--- config.mk ---
export PLATFORM = ihp-sg13g2
export DESIGN_NAME = stream_packer
export DESIGN_NICKNAME = d
export VERILOG_FILES = /design/src/rtl/stream_packer.sv
export SDC_FILE = /design/constraint.sdc
export NUM_CORES = 1
export LEC_CHECK = 0
export BUFFER_PORTS_ARGS = -buffer_cell sg13g2_buf_2
export CORE_ASPECT_RATIO = 1.75
export CORE_MARGIN = 20
export CORE_UTILIZATION = 30
export DETAILED_ROUTE_END_ITERATION = 6
export GPL_TIMING_DRIVEN = 0
export PLACE_DENSITY = 0.59
export SETUP_SLACK_MARGIN = 0.3
export SYNTH_ARGS = -nofsm -noshare
export SYNTH_HDL_FRONTEND = slang
export SYNTH_SLANG_ARGS = --single-unit
--- constraint.sdc ---
create_clock -name clk_i -period 2.68 [get_ports clk_i]
set_input_delay 0.536 -clock clk_i [delete_from_list [all_inputs] [get_ports clk_i]]
set_output_delay 0.536 -clock clk_i [all_outputs]
set_load 0.02 [all_outputs]
--- src/rtl/stream_packer.sv ---
// Packs Ratio narrow words into one wide beat with a per-lane keep mask.
// Partial beats leave on an explicit flush or after an idle timeout.
module stream_packer #(
  parameter int DataWidth   = 4,
  parameter int Ratio       = 4,
  parameter int IdleTimeout = 16
) (
  input  logic                       clk_i,
  input  logic                       reset_ni,
  input  logic                       valid_i,
  output logic                       ready_o,
  input  logic [DataWidth-1:0]       data_i,
  input  logic                       flush_i,
  output logic                       valid_o,
  input  logic                       ready_i,
  output logic [DataWidth*Ratio-1:0] data_o,
  output logic [Ratio-1:0]           keep_o
);

  localparam int CntW  = $clog2(Ratio + 1);
  localparam int IdleW = $clog2(IdleTimeout + 1);
  localparam int BeatW = DataWidth * Ratio;

  logic [BeatW-1:0] acc_data_p0;
  logic [CntW-1:0]  count_p0;
  logic [IdleW-1:0] idle_p0;
  logic             flush_pend_p0;

  logic             accept;
  logic             out_free;
  logic             full_now;
  logic             flush_want;
  logic             emit;
  logic [CntW-1:0]  cnt_after;
  logic [BeatW-1:0] beat;
  logic [Ratio-1:0] beat_keep;

  // Only the last free lane can be blocked: earlier lanes always have room.
  assign ready_o  = !((count_p0 == CntW'(Ratio - 1)) && valid_o && !ready_i);
  assign accept   = valid_i && ready_o;
  assign out_free = !valid_o || ready_i;
  assign cnt_after = count_p0 + CntW'(accept);
  assign full_now  = (cnt_after == CntW'(Ratio));

  assign flush_want = flush_pend_p0
                   || ((count_p0 != '0) && (idle_p0 == IdleW'(IdleTimeout)))
                   || (flush_i && (cnt_after != '0));

  // A full beat always finds the output register free thanks to ready_o.
  assign emit = full_now || (flush_want && out_free && (cnt_after != '0));

  always_comb begin
    beat      = acc_data_p0;
    beat_keep = '0;
    for (int k = 0; k < Ratio; k++) begin
      if (accept && (CntW'(k) == count_p0)) begin
        beat[k*DataWidth +: DataWidth] = data_i;
      end
      if (CntW'(k) < cnt_after) begin
        beat_keep[k] = 1'b1;
      end
    end
  end

  // Stage p0: accumulator, fill count, idle counter, pending flush
  always_ff @(posedge clk_i or negedge reset_ni) begin
    if (!reset_ni) begin
      acc_data_p0   <= '0;
      count_p0      <= '0;
      idle_p0       <= '0;
      flush_pend_p0 <= 1'b0;
    end else begin
      if (emit) begin
        acc_data_p0   <= '0;
        count_p0      <= '0;
        flush_pend_p0 <= 1'b0;
      end else begin
        acc_data_p0   <= beat;
        count_p0      <= cnt_after;
        flush_pend_p0 <= flush_want && (cnt_after != '0);
      end
      if (emit || accept || (count_p0 == '0)) begin
        idle_p0 <= '0;
      end else if (idle_p0 != IdleW'(IdleTimeout)) begin
        idle_p0 <= idle_p0 + IdleW'(1);
      end
    end
  end

  // Stage p1: output register, held stable under backpressure
  always_ff @(posedge clk_i or negedge reset_ni) begin
    if (!reset_ni) begin
      valid_o <= 1'b0;
      data_o  <= '0;
      keep_o  <= '0;
    end else if (emit) begin
      valid_o <= 1'b1;
      data_o  <= beat;
      keep_o  <= beat_keep;
    end else if (ready_i) begin
      valid_o <= 1'b0;
    end
  end

endmodule

==> flow_summary.toml, run 1 <==
[min_path]
min_to = "keep_o[0]$_DFFE_PN0P_"
worstHoldPathCells = 1
hold_class = "flip-flop to flip-flop"
worstHoldStart = "keep_o[0]$_DFFE_PN0P_"

[worst_setup_path]
worstSetupPathType = "primary input to flip-flop"
r2r_start = "count_p0[0]$_DFF_PN0_"
critPathRequiredTime_ns = 2.74
critPathArrivalTime_ns = 2.11
cp-start-kind = "primary input"
worstRegToRegCells = 10
critPathCaptureType = "flip-flop"
r2r_slack_ns = 0.76
reg2reg_to = "data_o[11]$_DFFE_PN0P_"
cp_max_fo = 8

[global_routing]
grt-ovfl-total = 0
grt_start_max_net_pins = 9
grt_pass1_wl_mm = 10.6
antenna_found_initial = 0
grt_pass1_vias = 1501
track_usage = 0.0431

[logic_synthesis]
synth-seq-cells = 46
syn_area_per_cell_um2 = 22.6
yosysSeqAreaShare = 0.589
postSynthCellCount = 169
ys.flop_type = "dfrbpq_1"
synth-simple-area-share = 0.135
synth_comb_area_leader = "multiplexers"
muxShareOfSynthArea = 0.160
synth_xor_area_frac = 0.0152
synthDistinctLibCells = 29
netlist_area_mm2 = 0.00382
synth_compound_area_frac = 0.0436
ys.warnings.count = 1
syn_nets = 178

[cells_and_area]
antenna_cells = 0
mostFrequentLayoutCells = "dfrbpq_1 (46), buf_2 (32), mux2_1 (25)"
layout.nets = 232
area_delta_synth_final_pct = 15.4
design_area_mm2 = 0.00441
final_common_cell = "dfrbpq_1"
post-route-util = 0.361
drive_gt1_frac = 0.260

[detailed_routing]
firstDrtPassIters = 4
drt_wl_total_mm = 6.86
dr_wl_metal4_um = 86
vias = 1384
post_drt_wl_per_cell_um = 30.7
vias_per_cell = 6.21
wl_metal3_mm = 2.46
wl_metal2_mm = 4.31
dr.max_layer_used = "Metal4"
drtAntennaViolNets = 0
first_iter_violations = 78
drc = 0

[timing]
worst_pin_slew_ns = 0.346
fanout_violations = 0
finalSetupTns_ns = 0
rsz0062_at_grt = "no"
holdWs_ns = 0.280
min_period_over_period = 0.766
slew_viol_final = 0
skew_ns = 0.00171
clock.fmax_ghz = 0.487
hold_viol = 0
worst_slew_margin_rel = 0.862
setup_viol = 0
final.min_clock_period_ns = 2.05

[clock_network]
insertion_delay_ns = 0.17
cts_resized = 0
htree_levels = 3
cts_tree = "built"
clock-sinks = 46
cts-buffers-inserted = 9
cts-root-buf = "buf_8"
cts_hold_buffers = 0
cts.path.max_buffers = 2
cts_setup_buffers = 0
clkTransAtPathRegs_ns = 0.03

[power_and_ir_drop]
max-vdd-ir-drop_mv = 2.91
p_leak_uw = 0.510
cellPowerDensity_mw_per_mm2 = 593

[place]
detailed_place_hpwl_mm = 5.34
routabilityCongestion = 0.479
io_buffers = 29
placedInstanceArea_mm2 = 0.00419

[die]
n_tap_cell = 0
die_area_mm2 = 0.0237
coreArea_mm2 = 0.0122
io_pins = 31
die_w_um = 125
core.rowCount = 38
die_h_um = 189
start_util = 0.313

[run]
maxCapViolCount = 0

[run_status]
status = "complete, no violations"
sequential cells by signal (all words and copies together) (netlist names):
name / flops
data_o: 16
flush_pend_p0: 1
valid_o: 1
acc_data_p0: 16
count_p0: 3
keep_o: 4
idle_p0: 5
stage by stage:
step / worst slack, ns / total power [µW] / std cells
2_1_floorplan: 1.12 / 1960 / 169
3_3_place_gp: 0.911 / 2190 / 198
3_5_place_dp: 0.463 / 2220 / 212
4_1_cts: 0.645 / 2650 / 223
5_1_grt: 0.541 / 2750 / 223
6_report: 0.628 / 2610 / 223
cell families after synthesis:
family / after synthesis
multiplexers: 33
buffers and inverters: 15
AND/OR/NAND/NOR: 55
flip-flops: 46
XOR/XNOR: 4
AO/OA/AOI/OAI: 16
how the worst max path moves through the flow:
| stage | end | startpoint |
|---|---|---|
| after detailed placement | data_o[11]$_DFFE_PN0P_ | valid_i |
| final | data_o[11]$_DFFE_PN0P_ | valid_i |
| after global placement | data_o[11]$_DFFE_PN0P_ | valid_i |
| after global routing | data_o[11]$_DFFE_PN0P_ | valid_i |
| after CTS | data_o[11]$_DFFE_PN0P_ | valid_i |
| after floorplan | data_o[10]$_DFFE_PN0P_ | valid_i |
where the power goes:
group | internal, µW | total, µW | switching (µW)
sequential | 1280 | 1350 | 71.5
clock | 249 | 413 | 163
combinational | 457 | 849 | 392
routing by layer:
layer | GRT usage | vias to the layer above
Metal5 | 0 | -
Metal4 | 0 | 0
Metal3 | 0.0547 | 18
Metal2 | 0.126 | 640
Metal1 | - | 726
final cells by class:
type,count,area (µm²)
timing repair buffer,43,365
inverter,6,32.7
buffer,9,181
multi-input combinational,108,1360
clock inverter,2,10.9
clock buffer,9,212
sequential,46,2250
fill,790,7790
worst max-delay path, cell delays in order:
cell	delay (ns)
buf_8	0.05
buf_1	0.16
nand3_1	0.18
nor3_2	0.32
nor2b_1	0.18
nand2b_2	0.06
buf_8	0.10
buf_16	0.07
buf_1	0.22
mux2_1	0.22
synthesized netlist by cell type, types with 2 or more instances:
cell,instances,share of area
a21o_1,2,0.0066
a21oi_1,6,0.014
a221oi_1,2,0.0076
a22oi_1,2,0.0057
and2_1,22,0.052
and3_1,2,0.0066
buf_2,3,0.0071
buf_8,4,0.025
dfrbpq_1,46,0.59
inv_1,6,0.0085
mux2_1,25,0.12
mux2_2,8,0.042
nand2_1,5,0.0095
nand2b_1,4,0.0095
nand3_1,4,0.0095
nor2_1,6,0.011
nor2b_1,3,0.0071
nor3_1,3,0.0071
o21ai_1,4,0.0095
xnor2_1,3,0.011
(Power assumes the default switching activity.)
==> run 2: changes to the inputs <==
Settings changed: PLACE_DENSITY 0.59 to 0.61.
Clock period 2.68 ns to 1.7 ns, I/O delays scaled along.
==> run 2 against run 1 <==
Against the previous run:
- via count grew 3.1%
- cell area grew 4.6%
- largest power group unchanged
- wire length shrank 1.7%
- clock power grew 59%
- non-clock buffer count grew 13
- die area is the same
- worst setup slack lost 0.27 ns
==> flow_summary.toml, run 2 (synthesis results as in run 1) <==
[run_status]
status = "complete, no violations"

[place]
routabilityCongestion = 0.486
placedInstanceArea_mm2 = 0.00419
io_buffers = 29
detailed_place_hpwl_mm = 5.12

[worst_setup_path]
reg2reg_to = "data_o[1]$_DFFE_PN0P_"
crit_chain = "buf_8, buf_8, and4_2, a21o_1, a221oi_1, buf_4, nand2b_2, buf_8, buf_4, mux2_2"
cp-start-kind = "flip-flop"
cp_top_family = "buffers and inverters"
critPathCaptureType = "flip-flop"
max_stage_delay_ns = 0.18
worstRegToRegCells = 10
r2r_start = "count_p0[2]$_DFF_PN0_"
r2r_slack_ns = 0.36
worstSetupPathType = "flip-flop to flip-flop"
critPathMostFrequentCell = "buf_8"
crit_buf_inv = 5
slowest_stage = "dfrbpq_1"
critPathRequiredTime_ns = 1.76
cp_max_fo = 8
critPathArrivalTime_ns = 1.40

[clock_network]
clock-sinks = 46
cts.path.max_buffers = 2
clkTransAtPathRegs_ns = 0.03
cts-buffers-inserted = 9
cts-root-buf = "buf_8"
cts_hold_buffers = 0
htree_levels = 3
cts_tree = "built"
insertion_delay_ns = 0.17

[detailed_routing]
drc = 0
first_iter_violations = 38
vias = 1427
drtAntennaViolNets = 0
post_drt_wl_per_cell_um = 28.6
vias_per_cell = 6.05
firstDrtPassIters = 4
drt_wl_total_mm = 6.74

[timing]
min_period_over_period = 0.789
worst_pin_slew_ns = 0.336
final.min_clock_period_ns = 1.34
worst_slew_margin_rel = 0.866
setup_viol = 0
slew_viol_final = 0
clock.fmax_ghz = 0.745
rsz0062_at_grt = "yes"
fanout_violations = 0
skew_ns = 0.00171
hold_viol = 0

[die]
die_w_um = 125
die_area_mm2 = 0.0237
start_util = 0.313
n_tap_cell = 0
io_pins = 31
coreArea_mm2 = 0.0122
die_h_um = 189
core.rowCount = 38

[min_path]
min_to = "keep_o[0]$_DFFE_PN0P_"
worstHoldPathCells = 1
worstHoldStart = "keep_o[0]$_DFFE_PN0P_"
hold_class = "flip-flop to flip-flop"

[cells_and_area]
drive_gt1_frac = 0.305
antenna_cells = 0
area_delta_synth_final_pct = 20.7
fillers = 761
mostFrequentLayoutCells = "dfrbpq_1 (43), buf_2 (36), mux2_1 (25)"
top_regs = "acc_data_p0 x16, data_o x16, idle_p0 x5"
layout.nets = 245
final_common_cell = "dfrbpq_1"
multi_input_area_mm2 = 0.00136
area.sequential_mm2 = 0.00226
design_area_mm2 = 0.00461
post-route-util = 0.378

[run]
maxCapViolCount = 0

[global_routing]
grt_pass1_wl_mm = 10.5
track_usage = 0.0422
grt_pass1_vias = 1546
antenna_found_initial = 0
grt-ovfl-total = 0
grt_start_max_net_pins = 9

[power_and_ir_drop]
p_leak_uw = 0.506
max-vdd-ir-drop_mv = 9.66
cellPowerDensity_mw_per_mm2 = 928
run 2: changes by cell type in the layout (fill, tap and decap cells not counted):
| cell | previous run | this run |
|---|---|---|
| buf_16 | 1 | 2 |
| buf_8 | 13 | 15 |
| dfrbpq_2 | 0 | 3 |
| buf_4 | 1 | 4 |
| nor2b_1 | 3 | 2 |
| dfrbpq_1 | 46 | 43 |
| buf_1 | 14 | 17 |
| buf_2 | 32 | 36 |
| nor2b_2 | 0 | 1 |
run 2: cell type report:
class / count / share of cell area
buffer: 9 / 0.0393
clock buffer: 9 / 0.0460
clock inverter: 2 / 0.00236
inverter: 6 / 0.00708
multi-input combinational: 108 / 0.295
sequential: 46 / 0.490
timing repair buffer: 56 / 0.121
run 2: metal layers:
layer | track usage | vias up | wire, µm
Metal5 | 0 | - | 0
Metal4 | 0 | 0 | 101
Metal3 | 0.0601 | 21 | 2670
Metal2 | 0.115 | 648 | 3970
Metal1 | - | 758 | -
run 2: per-stage QoR:
step | setup TNS [ns] | setup WS (ns) | total power [µW] | std cells | hold WS, ns
floorplan | 0 | 0.341 | 3090 | 169 | 0.326
global placement | 0 | 0.212 | 3440 | 198 | 0.276
detailed placement | -2.58 | -0.264 | 3490 | 213 | 0.285
CTS | 0 | 0.298 | 4230 | 232 | 0.294
global route | 0 | 0.275 | 4480 | 236 | 0.306
finish | 0 | 0.358 | 4280 | 236 | 0.288
run 2: worst max-delay path by stage:
stage,start,to,cells past startpoint
2_1_floorplan,valid_i,data_o[10]$_DFFE_PN0P_,9
3_3_place_gp,valid_i,data_o[14]$_DFFE_PN0P_,8
3_5_place_dp,valid_i,data_o[12]$_DFFE_PN0P_,10
4_1_cts,count_p0[2]$_DFF_PN0_,data_o[14]$_DFFE_PN0P_,11
5_1_grt,idle_p0[0]$_DFFE_PN0P_,data_o[14]$_DFFE_PN0P_,9
6_report,count_p0[2]$_DFF_PN0_,data_o[1]$_DFFE_PN0P_,10
run 2: power breakdown:
part | switching (µW) | internal, µW | total (µW)
registers | 107 | 2020 | 2130
logic | 637 | 858 | 1500
clock network | 263 | 392 | 656
run 2: what timing repair did:
action / 4_1_cts / 5_1_grt
endpoints found under the setup margin: 41 / 32
pin swaps: 3 / 4
gates resized for setup: 10 / 9
setup buffers: 8 / 4
gates cloned: 0 / 0
endpoints found under the hold margin: 0 / 0
==> run 3: changes to the inputs <==
Settings changed: PLACE_DENSITY 0.61 to 0.59.
Clock period 1.7 ns to 1.25 ns, I/O delays scaled along.
==> run 3 against run 2 <==
Against the previous run:
- the flow now finishes with violations (negative setup slack)
- non-clock buffer count rose by 14
- die area unchanged
- sequential power increased by 36%
- power up 48%
- sequential share of layout area fell by 3.6 points
- clock skew is 0.00092 ns higher
- cell count grew 5.9%
- cell area grew 8.2%
- core utilization rose by 3.1 points
- critical endpoint is now data_o[3]$_DFFE_PN0P_
==> flow_summary.toml, run 3 (synthesis results as in run 1) <==
[run_status]
status = "finished, violations left"
violations = "negative setup slack"

[timing]
fanout_violations = 0
min_period_over_period = 1.06
holdWs_ns = 0.293
setup_slack_ns = -0.0736
hold_viol = 0
skew_ns = 0.00263
worst_slew_margin_rel = 0.908
worst_pin_slew_ns = 0.232
clock.fmax_ghz = 0.756
rsz0062_at_grt = "yes"
final.min_clock_period_ns = 1.32
slew_viol_final = 0
setup_viol = 33

[worst_setup_path]
cp_max_fo = 8
cp.depth = 9
critPathRequiredTime_ns = 1.30
slowest_stage = "dfrbpq_2"
max_stage_delay_ns = 0.19
cp-start-kind = "flip-flop"
crit_chain = "buf_8, and4_2, a21o_1, a221oi_1, buf_4, nand2b_2, buf_8, buf_4, mux2_2"
r2r_slack_ns = -0.07
cp_top_family = "buffers and inverters"
worstSetupPathType = "flip-flop to flip-flop"
critPathArrivalTime_ns = 1.38
reg2reg_to = "data_o[3]$_DFFE_PN0P_"
r2r_start = "count_p0[1]$_DFF_PN0_"
crit_buf_inv = 4
worstRegToRegCells = 9
crit_path_start = "count_p0[1]$_DFF_PN0_"
critPathCaptureType = "flip-flop"

[detailed_routing]
drt_wl_total_mm = 7.20
vias_per_cell = 6.04
vias = 1510
drtAntennaViolNets = 0
first_iter_violations = 45
post_drt_wl_per_cell_um = 28.8
firstDrtPassIters = 4
drc = 0

[global_routing]
grt_pass1_wl_mm = 10.7
grt_start_max_net_pins = 9
grt-ovfl-total = 0
track_usage = 0.0425
antenna_found_initial = 0
grt_pass1_vias = 1589

[cells_and_area]
drive_gt1_frac = 0.360
antenna_cells = 0
area_delta_synth_final_pct = 30.6
final_common_cell = "dfrbpq_1"
fillers = 744
top_regs = "acc_data_p0 x16, data_o x16, idle_p0 x5"
layout.nets = 259
mostFrequentLayoutCells = "dfrbpq_1 (41), buf_2 (36), mux2_1 (25)"
layout.cells.non_filler = 250
design_area_mm2 = 0.00499

[power_and_ir_drop]
internal-power_uw = 4820
max-vdd-ir-drop_mv = 10.8
cellPowerDensity_mw_per_mm2 = 1270
switching_share = 0.237
seqPwrFrac = 0.459
p_comb_frac = 0.398
clkPwrFrac = 0.143
p_leak_uw = 0.488
switching_power_uw = 1500
p_total_uw = 6320

[min_path]
min_to = "keep_o[0]$_DFFE_PN0P_"
worstHoldStart = "keep_o[0]$_DFFE_PN0P_"
hold_class = "flip-flop to flip-flop"
worstHoldPathCells = 1

[die]
die_w_um = 125
die_area_mm2 = 0.0237
coreArea_mm2 = 0.0122
io_pins = 31
core.rowCount = 38
n_tap_cell = 0
start_util = 0.313
die_h_um = 189

[place]
preCtsSetupSlack_ns = -0.598
dp.cells = 213
detailed_place_hpwl_mm = 4.95
io_buffers = 29
routabilityCongestion = 0.481
placedInstanceArea_mm2 = 0.00422

[clock_network]
clock-sinks = 46
clkTransAtPathRegs_ns = 0.03
insertion_delay_ns = 0.17
cts_tree = "built"
htree_levels = 3
cts.path.max_buffers = 2
cts-buffers-inserted = 9
cts-root-buf = "buf_8"

[run]
maxCapViolCount = 0
-- run 3: changes by cell type in the layout (fill, tap and decap cells not counted), sizes merged --
cell and delta:
buf +14
-- run 3: worst max path at each step --
stage	end	slack, ns
floorplan	data_o[10]$_DFFE_PN0P_	-0.005
global placement	data_o[8]$_DFFE_PN0P_	-0.13
detailed placement	data_o[10]$_DFFE_PN0P_	-0.60
CTS	data_o[10]$_DFFE_PN0P_	-0.07
global route	flush_pend_p0$_DFF_PN0_	-0.14
finish	data_o[3]$_DFFE_PN0P_	-0.07
-- run 3: through the flow --
stage / TNS [ns] / utilization
floorplan: -0.0493 / -
global placement: -3.68 / 0.337
detailed placement: -14.70 / 0.346
CTS: -1.19 / 0.397
global route: -4.49 / 0.409
finish: -1.60 / 0.409
-- run 3: repair_timing --
item                       4_1_cts  5_1_grt
setup endpoints to repair       47       47
setup buffers                   19        7
resized for setup               39       10
hold buffers                     0        0
pin swaps                        7        8
-- run 3: layout make-up --
cell class,instances,area (µm²),area share
clock inverter,2,10.9,0.00218
multi-input combinational,108,1400,0.280
timing repair buffer,70,858,0.172
clock buffer,9,212,0.0425
buffer,9,218,0.0436
inverter,6,32.7,0.00654
sequential,46,2260,0.453
-- run 3: power by group through the flow --
stage                     Sequential, µW  Clock [µW]  Combinational (µW)
final                               2900         903                2510
after global routing                2940         960                2690
after CTS                           2910         912                2360
after detailed placement            2920           0                1820
after global placement              2920           0                1760
after floorplan                     3050           0                1150
-- run 3: routing by layer --
metal	vias up	wire length, µm	GRT usage
Metal1	781	-	-
Metal2	709	4200	0.120
Metal3	20	2870	0.0568
Metal4	0	134	0.00118
Metal5	-	0	0
